### config.mk
export PLATFORM = ihp-sg13g2
export DESIGN_NAME = cpu_controller
export DESIGN_NICKNAME = d
export VERILOG_FILES = /design/src/rtl/cpu_controller.sv
export SDC_FILE = /design/constraint.sdc
export NUM_CORES = 1
export LEC_CHECK = 0
export BUFFER_PORTS_ARGS = -buffer_cell sg13g2_buf_2
export CORE_AREA = 17 17 80 83
export DETAILED_ROUTE_END_ITERATION = 10
export DIE_AREA = 0 0 97 100
export PLACE_DENSITY = 0.6
export SETUP_SLACK_MARGIN = 0.1
export SYNTH_ARGS = -nofsm -noshare
export SYNTH_HDL_FRONTEND = slang
export SYNTH_SLANG_ARGS = --single-unit
### constraint.sdc
create_clock -name clk -period 2.49 [get_ports clk]
set_input_delay 0.249 -clock clk [delete_from_list [all_inputs] [get_ports clk]]
set_output_delay 0.249 -clock clk [all_outputs]
set_load 0.05 [all_outputs]
### src/rtl/cpu_controller.sv
// cpu_controller
//   Moore sequencer for the Simple RISC Machine: fetches one 16-bit
//   instruction per pass, decodes {opcode, op} and steps the datapath,
//   instruction register, PC and shared RAM port one micro-step per clock.
//
// Ports
//   clk        in   system clock, all state changes on the rising edge
//   reset_n    in   asynchronous active-low reset
//   opcode     in   IR[15:13]
//   op         in   IR[12:11]
//   nsel       out  one-hot register field select (001=Rn, 010=Rd, 100=Rm)
//   vsel       out  writeback select (0=C, 1=PC, 2=sximm8, 3=mdata)
//   write, loada, loadb, loadc, loads  out  datapath enables
//   asel, bsel out  A operand forced to 0 / B operand from sximm5
//   ALUop      out  ALU operation
//   load_ir, load_pc, reset_pc, load_addr  out  IR / PC / address reg enables
//   addr_sel   out  1 = RAM address from PC, 0 = from data-address register
//   mem_cmd    out  00 none, 01 read, 10 write
//   halted     out  high while in HALT
//   state_out  out  current state code (RST reads as 0)
module cpu_controller (
    input  logic       clk,
    input  logic       reset_n,
    input  logic [2:0] opcode,
    input  logic [1:0] op,
    output logic [2:0] nsel,
    output logic [1:0] vsel,
    output logic       write,
    output logic       loada,
    output logic       loadb,
    output logic       loadc,
    output logic       loads,
    output logic       asel,
    output logic       bsel,
    output logic [1:0] ALUop,
    output logic       load_ir,
    output logic       load_pc,
    output logic       reset_pc,
    output logic       load_addr,
    output logic       addr_sel,
    output logic [1:0] mem_cmd,
    output logic       halted,
    output logic [4:0] state_out
);

    // The execute step is split per instruction class so that ALUop, asel
    // and loads/loadc come from the state register alone and never from
    // the op field combinationally.
    typedef enum logic [4:0] {
        S_RST      = 5'd0,
        S_IF1,
        S_IF2,
        S_UPD_PC,
        S_DECODE,
        S_WR_IMM,
        S_GET_A,
        S_GET_B,
        S_EXEC_MOV,
        S_EXEC_MVN,
        S_EXEC_ADD,
        S_EXEC_AND,
        S_EXEC_CMP,
        S_WR_RD,
        S_ADDR,
        S_LD_ADDR,
        S_MRD1,
        S_MRD2,
        S_GET_RD,
        S_ST_EXEC,
        S_MWR,
        S_HALT
    } state_t;

    localparam logic [2:0] NSEL_RN = 3'b001;
    localparam logic [2:0] NSEL_RD = 3'b010;
    localparam logic [2:0] NSEL_RM = 3'b100;

    state_t state;
    state_t state_next;

    always_ff @(posedge clk or negedge reset_n) begin
        if (!reset_n)
            state <= S_RST;
        else
            state <= state_next;
    end

    always_comb begin
        state_next = state;
        case (state)
            S_RST:    state_next = S_IF1;
            S_IF1:    state_next = S_IF2;
            S_IF2:    state_next = S_UPD_PC;
            S_UPD_PC: state_next = S_DECODE;
            S_DECODE: begin
                case ({opcode, op})
                    5'b110_10:                     state_next = S_WR_IMM;
                    5'b110_00, 5'b101_11:          state_next = S_GET_B;
                    5'b101_00, 5'b101_01, 5'b101_10,
                    5'b011_00, 5'b100_00:          state_next = S_GET_A;
                    default:                       state_next = S_HALT;
                endcase
            end
            S_WR_IMM: state_next = S_IF1;
            S_GET_A: begin
                // Only LDR/STR and the two-operand ALU ops reach GET_A.
                if (opcode == 3'b011 || opcode == 3'b100)
                    state_next = S_ADDR;
                else
                    state_next = S_GET_B;
            end
            S_GET_B: begin
                case ({opcode, op})
                    5'b110_00: state_next = S_EXEC_MOV;
                    5'b101_11: state_next = S_EXEC_MVN;
                    5'b101_01: state_next = S_EXEC_CMP;
                    5'b101_10: state_next = S_EXEC_AND;
                    default:   state_next = S_EXEC_ADD;
                endcase
            end
            S_EXEC_MOV,
            S_EXEC_MVN,
            S_EXEC_ADD,
            S_EXEC_AND: state_next = S_WR_RD;
            S_EXEC_CMP: state_next = S_IF1;
            S_WR_RD:    state_next = S_IF1;
            S_ADDR:     state_next = S_LD_ADDR;
            S_LD_ADDR:  state_next = (opcode == 3'b011) ? S_MRD1 : S_GET_RD;
            S_MRD1:     state_next = S_MRD2;
            S_MRD2:     state_next = S_IF1;
            S_GET_RD:   state_next = S_ST_EXEC;
            S_ST_EXEC:  state_next = S_MWR;
            S_MWR:      state_next = S_IF1;
            S_HALT:     state_next = S_HALT;
            default:    state_next = S_RST;
        endcase
    end

    always_comb begin
        nsel      = '0;
        vsel      = '0;
        write     = 1'b0;
        loada     = 1'b0;
        loadb     = 1'b0;
        loadc     = 1'b0;
        loads     = 1'b0;
        asel      = 1'b0;
        bsel      = 1'b0;
        ALUop     = '0;
        load_ir   = 1'b0;
        load_pc   = 1'b0;
        reset_pc  = 1'b0;
        load_addr = 1'b0;
        addr_sel  = 1'b0;
        mem_cmd   = '0;
        halted    = 1'b0;
        case (state)
            S_RST: begin
                reset_pc = 1'b1;
                load_pc  = 1'b1;
            end
            S_IF1: begin
                addr_sel = 1'b1;
                mem_cmd  = 2'b01;
            end
            S_IF2: begin
                addr_sel = 1'b1;
                mem_cmd  = 2'b01;
                load_ir  = 1'b1;
            end
            S_UPD_PC: load_pc = 1'b1;
            S_WR_IMM: begin
                nsel  = NSEL_RN;
                vsel  = 2'd2;
                write = 1'b1;
            end
            S_GET_A: begin
                nsel  = NSEL_RN;
                loada = 1'b1;
            end
            S_GET_B: begin
                nsel  = NSEL_RM;
                loadb = 1'b1;
            end
            S_EXEC_MOV: begin
                asel  = 1'b1;
                loadc = 1'b1;
            end
            S_EXEC_MVN: begin
                asel  = 1'b1;
                ALUop = 2'b11;
                loadc = 1'b1;
            end
            S_EXEC_ADD: loadc = 1'b1;
            S_EXEC_AND: begin
                ALUop = 2'b10;
                loadc = 1'b1;
            end
            S_EXEC_CMP: begin
                ALUop = 2'b01;
                loads = 1'b1;
            end
            S_WR_RD: begin
                nsel  = NSEL_RD;
                write = 1'b1;
            end
            S_ADDR: begin
                bsel  = 1'b1;
                loadc = 1'b1;
            end
            S_LD_ADDR: load_addr = 1'b1;
            S_MRD1:    mem_cmd   = 2'b01;
            S_MRD2: begin
                mem_cmd = 2'b01;
                nsel    = NSEL_RD;
                vsel    = 2'd3;
                write   = 1'b1;
            end
            S_GET_RD: begin
                nsel  = NSEL_RD;
                loadb = 1'b1;
            end
            S_ST_EXEC: begin
                asel  = 1'b1;
                loadc = 1'b1;
            end
            S_MWR:  mem_cmd = 2'b10;
            S_HALT: halted  = 1'b1;
            default: ;
        endcase
    end

    assign state_out = state;

endmodule
==> tab_implementation.tex, run 1 <==
\begin{tabular}{lr}
\hline
Metric & Value \\
\hline
\multicolumn{2}{l}{\textbf{Outcome}} \\
\quad Outcome & finished, final reports clean \\
\multicolumn{2}{l}{\textbf{Timing}} \\
\quad Number of max-fanout violations in the final report & 0 \\
\quad Period utilisation layout & 60.0\% \\
\quad Normalized max-slew margin & 91.7\% \\
\quad Slew at the pin with the worst max-slew slack & 0.207 ns \\
\quad Post-Route Hold Slack & 0.314 ns \\
\quad Clock period minus final worst setup slack & 1.49 ns \\
\quad Maximum clock skew at final layout & 0.00483 ns \\
\quad Maximum clock rate & 669 MHz \\
\quad Setup repair after global routing missed its margin & no \\
\quad Sum Neg Setup Slack & 0 ns \\
\quad Number of hold-slack violations in the final timing report & 0 \\
\quad Worst Setup Slack, final & 0.996 ns \\
\quad Number of pins exceeding their max-slew limit in the final report & 0 \\
\quad Setup violation total in the final timing report & 0 \\
\multicolumn{2}{l}{\textbf{Final layout}} \\
\quad Fraction of layout cells with a size suffix above 1 & 24.4\% \\
\quad Number of nets at the end of the flow & 168 \\
\quad Utilization of the core after routing & 43.3\% \\
\quad Diode count & 0 \\
\quad Post-layout instance area & 1630 um2 \\
\quad Area growth from synthesis to final layout & 23.6\% \\
\quad Largest register FFs & 5 \\
\multicolumn{2}{l}{\textbf{CTS}} \\
\quad \# hold bufs at CTS & 0 \\
\quad Post-CTS setup buffers & 0 \\
\quad \# resized after CTS & 0 \\
\quad Clock tree root driver cell & buf\_2 \\
\quad Number of levels the H-tree was split into & 1 \\
\quad Clock tree from TritonCTS & done \\
\quad Clock-pin slew on the worst setup and hold paths & 0.04 ns \\
\quad Clock net sink count & 5 \\
\quad Worst skew pair latency & 0.14 ns \\
\quad Clock Tree Buf Depth & 2 \\
\quad TritonCTS buffer count & 3 \\
\multicolumn{2}{l}{\textbf{Min path}} \\
\quad Class of the tightest hold or removal check & primary input to asynchronous set/reset pin \\
\multicolumn{2}{l}{\textbf{Logic synthesis}} \\
\quad Net count of the mapped netlist & 127 \\
\quad Count of unique library cells instantiated by Yosys & 28 \\
\quad Average cell area after synthesis & 11.0 um2 \\
\quad Area share of the largest cell type after synthesis & 18.5\% \\
\quad Post-synth design cell area & 1320 um2 \\
\quad Largest area contributor in the netlist & dfrbpq\_1 \\
\quad Warnings, synthesis & 1 \\
\quad Post-synthesis instance total & 120 \\
\quad Ranking of synthesized cells by area & dfrbpq\_1 (19\%), nand2\_1 (9.3\%), nor2\_1 (8.2\%) \\
\quad Synthesized flop and latch total & 5 \\
\quad Share of the yosys chip area belonging to registers & 18.5\% \\
\multicolumn{2}{l}{\textbf{Setup path}} \\
\quad CP required & 2.24 ns \\
\quad Cell breakdown of the critical path & buf\_1, buf\_1, buf\_1, nand2b\_2, nor4\_1, buf\_2 \\
\quad Largest stage delay, worst path & 0.21 ns \\
\quad Kind of critical path & flop to output port \\
\quad Endpoint arrival time on the critical path & 1.24 ns \\
\quad Slowest CP cell & nand2b\_2 \\
\quad Startpoint Class & flop \\
\quad Launch instance of the worst register-to-register path & state\_out[0] \\
\quad Origin of the worst setup path & state\_out[0] \\
\quad CP max FO & 8 \\
\quad Endpoint type of the worst setup path & output port \\
\quad Cell seen most often among critical-path stages & buf\_1 \\
\multicolumn{2}{l}{\textbf{Placement}} \\
\quad HPWL after DPL & 3040 um \\
\quad Post-Place Setup Slack & 1.17 ns \\
\quad Cell area after placement & 1600 um2 \\
\quad Port-buffer cells & 33 \\
\quad Final weighted congestion of routability-driven global placement & 0.497 \\
\multicolumn{2}{l}{\textbf{Power and ir drop}} \\
\quad Power per standard cell area & 645 nW/um2 \\
\quad Peak ir drop on the vdd network & 2.38 mV \\
\quad P\_leak & 137 nW \\
\multicolumn{2}{l}{\textbf{Global routing}} \\
\quad Total global-route track usage & 5.52\% \\
\quad Number of global-route vias before repair & 975 \\
\quad Largest net degree at the start of global routing & 9 \\
\quad Number of antenna violations at the first check in global routing & 0 \\
\quad Grt total ovfl & 0 \\
\quad Wire length of the first global-routing pass & 6080 um \\
\multicolumn{2}{l}{\textbf{Drt}} \\
\quad Metal4 Routed Length & 54 um \\
\quad Per-cell via count in the routed design & 5.96 \\
\quad DR WL Metal3 & 1470 um \\
\quad ANT nets after route & 0 \\
\quad Total routed wire length on the Metal2 layer & 2060 um \\
\quad Routed length per placed instance & 22.4 um \\
\quad DRC viols & 0 \\
\quad Number of iterations in the first detailed-routing pass & 4 \\
\quad Initial DRC Count & 94 \\
\quad Vias & 953 \\
\quad Final wirelength & 3580 um \\
\multicolumn{2}{l}{\textbf{Run}} \\
\quad Number of max-cap violations & 0 \\
\multicolumn{2}{l}{\textbf{Floorplan}} \\
\quad Die boundary width & 97 um \\
\quad Area of the die & 9700 um2 \\
\quad Starting Density & 35.0\% \\
\quad Core region area & 3770 um2 \\
\quad Tapcells inserted & 0 \\
\quad Top-level port count & 34 \\
\quad Die Y-Extent & 100 um \\
\quad Placement Rows & 16 \\
\hline
\end{tabular}
## Yosys cell counts
cell      instances
nand2_1          17
nor2_1           15
o21ai_1          11
a21oi_1          10
nor3_1            9
nand2b_1          8
nor2b_1           6
dfrbpq_1          5
and2_1            4
nand3_1           4
a21o_1            3
buf_1             3
inv_1             3
a221oi_1          2
a22oi_1           2
buf_8             2
nand3b_1          2
nor4_1            2
or2_1             2
xnor2_1           2
and4_1            1
buf_2             1
buf_4             1
inv_2             1
mux2_1            1
nand2b_2          1
nand4_1           1
nor3_2            1
## path summary, 6_finish.rpt
path                                 to  slack (ns)  cells past startpoint
max reg2reg                state_out[0]        1.19                      8
min in group clk           state_out[0]        0.36                      3
min                        state_out[2]        0.31                      1
max in group asynchronous  state_out[4]        2.15                      1
min reg2reg                state_out[2]        0.41                      2
max                          mem_cmd[1]         1.0                      6
## cells in the final DEF (no fill, tap or decap), drive strengths merged
cell | netlist | layout
nand2 | 17 | 17
o21ai | 11 | 11
a221oi | 2 | 2
and4 | 1 | 1
nor2 | 15 | 15
xnor2 | 2 | 2
nor4 | 2 | 2
nand2b | 9 | 9
mux2 | 1 | 1
a22oi | 2 | 2
and2 | 4 | 4
or2 | 2 | 2
buf | 7 | 46
nor3 | 10 | 10
nand4 | 1 | 1
a21oi | 10 | 10
nand3 | 4 | 4
a21o | 3 | 3
inv | 4 | 5
nand3b | 2 | 2
dfrbpq | 5 | 5
nor2b | 6 | 6
## critical path: cells and delay by family, from the launching register on
kind          cells  cell delay, ns
buf+inv           4            0.57
simple gates      2            0.35
flops             1            0.20
## stage by stage
stage                     std cells  total power [mW]
after CTS                       160              1.06
final                           160              1.05
after global routing            160              1.13
after detailed placement        156              1.01
after floorplan                 120             0.819
after global placement          156              1.01
## kinds of logic (layout without fill, tap and decap cells)
logic type | Yosys count | in the layout | synth area share, %
and+or+nand+nor | 73 | 73 | 48.0
AOI/OAI and AO/OA | 28 | 28 | 21.1
buffers and inverters | 11 | 51 | 8.78
DFF | 5 | 5 | 18.5
xor gates and xnor gates | 2 | 2 | 2.19
muxes | 1 | 1 | 1.37
## power breakdown
group,switching (mW),internal (mW)
combinational,0.566,0.243
sequential,0.0357,0.166
clock,0.0202,0.0248
## cell type report
class | count | area (um2)
fillers | 269 | 2140
multi-input cells | 104 | 962
repair buffers | 43 | 372
flip-flops and latches | 5 | 245
clock buffers | 3 | 27.2
inverters | 4 | 23.6
clock inverters | 1 | 5.44
## per-layer routing
layer	track usage [%]	vias up	part of all wire (%)
Metal4	0	0	1.5
Metal3	7.29	12	41
Metal5	0	-	0
Metal1	-	494	-
Metal2	16.1	447	57
No activity file was read; power rests on OpenSTA's default activity.
==> inputs of run 2 (changes only) <==
--- a/config.mk
+++ b/config.mk
@@ -9,7 +9,7 @@
 export CORE_AREA = 17 17 80 83
 export DETAILED_ROUTE_END_ITERATION = 10
 export DIE_AREA = 0 0 97 100
-export PLACE_DENSITY = 0.6
+export PLACE_DENSITY = 0.63
 export SETUP_SLACK_MARGIN = 0.1
 export SYNTH_ARGS = -nofsm -noshare
 export SYNTH_HDL_FRONTEND = slang
==> constraint.sdc (replaced) <==
create_clock -name clk -period 1.3 [get_ports clk]
set_input_delay 0.13 -clock clk [delete_from_list [all_inputs] [get_ports clk]]
set_output_delay 0.13 -clock clk [all_outputs]
set_load 0.05 [all_outputs]
==> tab_implementation.tex, run 2 (synthesis results as in run 1) <==
\begin{tabular}{lr}
\hline
Metric & Value \\
\hline
\multicolumn{2}{l}{\textbf{Drt}} \\
\quad Final wirelength & 3770 um \\
\quad Routed length per placed instance & 23.3 um \\
\quad Vias & 948 \\
\quad Initial DRC Count & 49 \\
\quad ANT nets after route & 0 \\
\quad Total routed wire length on the Metal2 layer & 2170 um \\
\quad Per-cell via count in the routed design & 5.85 \\
\quad DRC viols & 0 \\
\quad DR WL Metal3 & 1530 um \\
\quad Number of iterations in the first detailed-routing pass & 4 \\
\quad Metal4 Routed Length & 64 um \\
\multicolumn{2}{l}{\textbf{Setup path}} \\
\quad Number of stages on the worst setup path & 5 \\
\quad Length in cells of the worst reg-to-reg path & 5 \\
\quad Startpoint Class & flop \\
\quad R2R Path End & state\_out[2] \\
\quad Kind of critical path & flop to output port \\
\quad Largest stage delay, worst path & 0.21 ns \\
\quad R2R Setup Slk & 0.29 ns \\
\quad Slowest CP cell & dfrbpq\_2 \\
\quad Launch instance of the worst register-to-register path & state\_out[1] \\
\quad CP required & 1.17 ns \\
\quad Cell seen most often among critical-path stages & buf\_2 \\
\quad Kind of cell adding the most delay to the critical path & buffers and inverters \\
\quad Endpoint arrival time on the critical path & 0.99 ns \\
\quad CP Buf/Inv Count & 2 \\
\quad Cell breakdown of the critical path & buf\_2, nand2b\_2, and2\_2, o21ai\_1, buf\_2 \\
\quad CP max FO & 7 \\
\quad Endpoint type of the worst setup path & output port \\
\multicolumn{2}{l}{\textbf{Power and ir drop}} \\
\quad Power per standard cell area & 1230 nW/um2 \\
\quad Clock network power share & 4.0\% \\
\quad Tot Pwr & 2.17 mW \\
\quad Switching fraction of total power & 58.0\% \\
\quad Sw power & 1.26 mW \\
\quad Internal power & 0.911 mW \\
\quad P\_leak & 129 nW \\
\quad Sequential fraction of design power & 19.2\% \\
\quad Peak ir drop on the vdd network & 8.81 mV \\
\quad Share of total power in combinational logic & 76.8\% \\
\multicolumn{2}{l}{\textbf{Final layout}} \\
\quad Largest register FFs & 5 \\
\quad Seq. cell area & 254 um2 \\
\quad Diode count & 0 \\
\quad Combined area of the multi-input logic cells & 1050 um2 \\
\quad Highest-count cells in the layout ignoring fill and taps & buf\_2 (36), nand2\_1 (16), nor2\_1 (13) \\
\quad Number of inserted filler cells in the final layout & 268 \\
\quad Number of nets at the end of the flow & 170 \\
\quad Fraction of layout cells with a size suffix above 1 & 35.8\% \\
\quad Most frequent standard cell in the layout excluding fill and tap cells & buf\_2 \\
\quad Area growth from synthesis to final layout & 32.9\% \\
\multicolumn{2}{l}{\textbf{Timing}} \\
\quad Period utilisation layout & 86.1\% \\
\quad Number of max-fanout violations in the final report & 0 \\
\quad Setup violation total in the final timing report & 0 \\
\quad Slew at the pin with the worst max-slew slack & 0.218 ns \\
\quad Clock period minus final worst setup slack & 1.12 ns \\
\quad Maximum clock skew at final layout & 0.00313 ns \\
\quad Number of pins exceeding their max-slew limit in the final report & 0 \\
\quad Sum Neg Setup Slack & 0 ns \\
\quad Setup repair after global routing missed its margin & yes \\
\quad Maximum clock rate & 893 MHz \\
\quad Number of hold-slack violations in the final timing report & 0 \\
\quad Normalized max-slew margin & 91.3\% \\
\multicolumn{2}{l}{\textbf{Floorplan}} \\
\quad Top-level port count & 34 \\
\quad Tapcells inserted & 0 \\
\quad Area of the die & 9700 um2 \\
\quad Die boundary width & 97 um \\
\quad Die Y-Extent & 100 um \\
\quad Placement Rows & 16 \\
\quad Core region area & 3770 um2 \\
\quad Starting Density & 35.0\% \\
\multicolumn{2}{l}{\textbf{CTS}} \\
\quad Number of levels the H-tree was split into & 1 \\
\quad Post-CTS setup buffers & 0 \\
\quad Clock tree root driver cell & buf\_2 \\
\quad \# hold bufs at CTS & 0 \\
\quad TritonCTS buffer count & 3 \\
\quad Clock net sink count & 5 \\
\quad Worst skew pair latency & 0.14 ns \\
\quad Clock tree from TritonCTS & done \\
\quad Clock-pin slew on the worst setup and hold paths & 0.04 ns \\
\quad Clock Tree Buf Depth & 2 \\
\quad \# resized after CTS & 0 \\
\multicolumn{2}{l}{\textbf{Global routing}} \\
\quad Total global-route track usage & 5.62\% \\
\quad Grt total ovfl & 0 \\
\quad Number of global-route vias before repair & 952 \\
\quad Wire length of the first global-routing pass & 6000 um \\
\quad Number of antenna violations at the first check in global routing & 0 \\
\quad Largest net degree at the start of global routing & 9 \\
\multicolumn{2}{l}{\textbf{Placement}} \\
\quad Port-buffer cells & 33 \\
\quad HPWL after DPL & 3050 um \\
\quad Final weighted congestion of routability-driven global placement & 0.501 \\
\multicolumn{2}{l}{\textbf{Outcome}} \\
\quad Outcome & finished, final reports clean \\
\multicolumn{2}{l}{\textbf{Min path}} \\
\quad Class of the tightest hold or removal check & primary input to asynchronous set/reset pin \\
\multicolumn{2}{l}{\textbf{Run}} \\
\quad Number of max-cap violations & 0 \\
\hline
\end{tabular}
## run 2: cell types whose count changed in the layout (fill, tap and decap cells not counted), sizes merged
cell	previous run	this run
buf	46	48
## run 2: stage by stage
step / setup slack [ns] / std cells / instance area [um2] / utilization, % / hold slack, ns
CTS: 0.110 / 162 / 1720 / 45.7 / 0.202
floorplan: 0.0747 / 120 / 1400 / - / 0.227
global placement: 0.317 / 158 / 1690 / 44.8 / 0.349
detailed placement: 0.273 / 158 / 1690 / 44.8 / 0.349
global route: 0.0954 / 162 / 1760 / 46.6 / 0.199
finish: 0.181 / 162 / 1760 / 46.6 / 0.201
## run 2: cell type report
type	instances	share of cell area (%)
Clock inverter	1	0.310
Multi-Input combinational cell	104	59.4
Sequential cell	5	14.4
Timing Repair Buffer	45	22.9
Clock buffer	3	1.55
Inverter	4	1.34
## run 2: per-layer routing
metal	track usage, %	part of all wire [%]	vias to the layer above
Metal1	-	-	499
Metal2	16.2	58	435
Metal3	7.56	41	14
Metal4	0	1.7	0
Metal5	0	0	-
## run 2: worst reg2reg max path: cells and delay by family (launching register included)
kind                   cells  stage delay, ns
AND/OR/NAND/NOR            2            0.29
buffers and inverters      1            0.11
AO/OA/AOI/OAI              1            0.11
multiplexers               1            0.16
flip-flops                 1            0.23
## run 2: worst max path at each step
stage / start / endpoint / slack [ns]
after floorplan: state_out[2] / loadc / 0.07
after global placement: state_out[3] / nsel[1] / 0.32
after detailed placement: state_out[0] / load_pc / 0.27
after CTS: state_out[0] / load_pc / 0.11
after global routing: state_out[0] / load_pc / 0.1
final: state_out[0] / nsel[1] / 0.18
## run 2: power groups by stage
stage,clock (mW),sequential (mW),combinational (mW)
after detailed placement,0,0.405,1.61
after global routing,0.0958,0.429,1.80
after CTS,0.0882,0.403,1.62
after floorplan,0,0.487,1.15
final,0.0864,0.417,1.66
after global placement,0,0.406,1.61
==> inputs of run 3 (changes only) <==
--- a/config.mk
+++ b/config.mk
@@ -5,7 +5,7 @@
 export SDC_FILE = /design/constraint.sdc
 export NUM_CORES = 1
 export LEC_CHECK = 0
-export BUFFER_PORTS_ARGS = -buffer_cell sg13g2_buf_2
+export BUFFER_PORTS_ARGS = -buffer_cell sg13g2_buf_4
 export CORE_AREA = 17 17 80 83
 export DETAILED_ROUTE_END_ITERATION = 10
 export DIE_AREA = 0 0 97 100
==> tab_implementation.tex, run 3 (synthesis results as in run 1) <==
\begin{tabular}{lr}
\hline
Metric & Value \\
\hline
\multicolumn{2}{l}{\textbf{Outcome}} \\
\quad Outcome & finished, final reports clean \\
\multicolumn{2}{l}{\textbf{Setup path}} \\
\quad Kind of critical path & flop to output port \\
\quad CP max FO & 7 \\
\quad Largest stage delay, worst path & 0.22 ns \\
\quad R2R Setup Slk & 0.31 ns \\
\quad Endpoint arrival time on the critical path & 1.02 ns \\
\quad Cell breakdown of the critical path & buf\_2, nand2b\_1, and2\_2, inv\_1, nor3\_2, buf\_8 \\
\quad Endpoint type of the worst setup path & output port \\
\quad CP Buf/Inv Count & 3 \\
\quad Kind of cell adding the most delay to the critical path & simple AND/OR/NAND/NOR gates \\
\quad Slowest CP cell & dfrbpq\_2 \\
\quad Startpoint Class & flop \\
\quad CP required & 1.17 ns \\
\multicolumn{2}{l}{\textbf{Global routing}} \\
\quad Grt total ovfl & 0 \\
\quad Total global-route track usage & 5.53\% \\
\quad Wire length of the first global-routing pass & 6010 um \\
\quad Number of antenna violations at the first check in global routing & 0 \\
\quad Number of global-route vias before repair & 980 \\
\quad Largest net degree at the start of global routing & 9 \\
\multicolumn{2}{l}{\textbf{Floorplan}} \\
\quad Starting Density & 35.0\% \\
\quad Tapcells inserted & 0 \\
\quad Die Y-Extent & 100 um \\
\quad Top-level port count & 34 \\
\quad Die boundary width & 97 um \\
\quad Area of the die & 9700 um2 \\
\quad Core region area & 3770 um2 \\
\quad Placement Rows & 16 \\
\multicolumn{2}{l}{\textbf{Final layout}} \\
\quad Fraction of layout cells with a size suffix above 1 & 38.3\% \\
\quad Final instance count without filler cells & 162 \\
\quad Post-layout instance area & 1970 um2 \\
\quad Diode count & 0 \\
\quad Largest register FFs & 5 \\
\quad Most frequent standard cell in the layout excluding fill and tap cells & buf\_4 \\
\quad Area growth from synthesis to final layout & 48.6\% \\
\quad Number of nets at the end of the flow & 170 \\
\quad Highest-count cells in the layout ignoring fill and taps & buf\_4 (31), nand2\_1 (16), nor2\_1 (13) \\
\multicolumn{2}{l}{\textbf{CTS}} \\
\quad Worst skew pair latency & 0.14 ns \\
\quad Clock tree root driver cell & buf\_2 \\
\quad Clock tree from TritonCTS & done \\
\quad \# hold bufs at CTS & 0 \\
\quad Clock Tree Buf Depth & 2 \\
\quad Number of levels the H-tree was split into & 1 \\
\quad Clock net sink count & 5 \\
\quad TritonCTS buffer count & 3 \\
\quad Clock-pin slew on the worst setup and hold paths & 0.04 ns \\
\multicolumn{2}{l}{\textbf{Power and ir drop}} \\
\quad P\_leak & 124 nW \\
\quad Sw power & 1.28 mW \\
\quad Share of total power in combinational logic & 79.3\% \\
\quad Tot Pwr & 2.35 mW \\
\quad Peak ir drop on the vdd network & 11.7 mV \\
\quad Sequential fraction of design power & 17.0\% \\
\quad Internal power & 1.07 mW \\
\quad Switching fraction of total power & 54.6\% \\
\quad Clock network power share & 3.7\% \\
\quad Power per standard cell area & 1200 nW/um2 \\
\multicolumn{2}{l}{\textbf{Timing}} \\
\quad Number of max-fanout violations in the final report & 0 \\
\quad Slew at the pin with the worst max-slew slack & 0.207 ns \\
\quad Period utilisation layout & 88.5\% \\
\quad Maximum clock rate & 869 MHz \\
\quad Setup repair after global routing missed its margin & yes \\
\quad Number of pins exceeding their max-slew limit in the final report & 0 \\
\quad Sum Neg Setup Slack & 0 ns \\
\quad Normalized max-slew margin & 91.7\% \\
\quad Post-Route Hold Slack & 0.180 ns \\
\quad Setup violation total in the final timing report & 0 \\
\quad Clock period minus final worst setup slack & 1.15 ns \\
\quad Number of hold-slack violations in the final timing report & 0 \\
\quad Maximum clock skew at final layout & 0.00350 ns \\
\multicolumn{2}{l}{\textbf{Drt}} \\
\quad Per-cell via count in the routed design & 5.96 \\
\quad Number of iterations in the first detailed-routing pass & 4 \\
\quad ANT nets after route & 0 \\
\quad Routed length per placed instance & 23.5 um \\
\quad Vias & 966 \\
\quad Final wirelength & 3810 um \\
\quad DRC viols & 0 \\
\quad Initial DRC Count & 60 \\
\multicolumn{2}{l}{\textbf{Placement}} \\
\quad Port-buffer cells & 33 \\
\quad Cell area after placement & 1870 um2 \\
\quad Final weighted congestion of routability-driven global placement & 0.497 \\
\quad Dpl cells & 158 \\
\quad HPWL after DPL & 3120 um \\
\multicolumn{2}{l}{\textbf{Min path}} \\
\quad Class of the tightest hold or removal check & primary input to asynchronous set/reset pin \\
\multicolumn{2}{l}{\textbf{Run}} \\
\quad Number of max-cap violations & 0 \\
\hline
\end{tabular}
==> run 3: cell types whose count changed in the layout (fill, tap and decap cells not counted), moves of 2 or more <==
cell,change
buf_1,-4
buf_2,-29
buf_4,+31
buf_8,+2
==> run 3: through the flow <==
stage          util [%]  setup slack, ns
2_1_floorplan         -           0.0747
3_3_place_gp       49.6            0.194
3_5_place_dp       49.6            0.204
4_1_cts            50.5            0.102
5_1_grt            52.1           0.0589
6_report           52.1            0.149
==> run 3: what timing repair did <==
item                                   in CTS  in global routing
resized for setup                           2                 13
endpoints found under the hold margin       0                  0
setup buffers                               0                  0
setup endpoints to repair                   3                 10
==> run 3: power by group through the flow <==
| stage | registers, mW | logic [mW] | clock network (mW) |
|---|---|---|---|
| 2_1_floorplan | 0.487 | 1.15 | 0 |
| 3_3_place_gp | 0.389 | 1.78 | 0 |
| 3_5_place_dp | 0.392 | 1.77 | 0 |
| 4_1_cts | 0.393 | 1.78 | 0.0889 |
| 5_1_grt | 0.408 | 2.01 | 0.0978 |
| 6_report | 0.400 | 1.86 | 0.0877 |
==> run 3: path summary, 6_finish.rpt <==
check / startpoint / to / depth (start not counted)
max in group asynchronous: reset_n / state_out[3] / 1
worst min register to register: state_out[0] / state_out[1] / 3
worst max register to register: state_out[4] / state_out[2] / 5
min in group clk: op[0] / state_out[0] / 3
worst max-delay path: state_out[0] / load_pc / 6
worst min-delay path: reset_n / state_out[1] / 1
==> run 3: metal layers <==
metal / routed length [um] / GRT usage [%] / vias up
Metal5: 0 / 0 / -
Metal4: 28 / 0 / 0
Metal3: 1670 / 8.20 / 8
Metal2: 2110 / 14.9 / 459
Metal1: - / - / 499
==> run 3: worst register-to-register path, stage delays in order, from the launching register on <==
cell	delay, ns
dfrbpq_2	0.22
buf_4	0.13
nand2_1	0.16
mux2_1	0.16
o21ai_1	0.11
or2_1	0.10
==> run 3: cell type report <==
cell class,count,area [um2]
Multi-Input combinational cell,104,1050
Clock buffer,3,27.2
Clock inverter,1,5.44
Fill cell,243,1810
Timing Repair Buffer,45,608
Inverter,4,23.6
Sequential cell,5,252
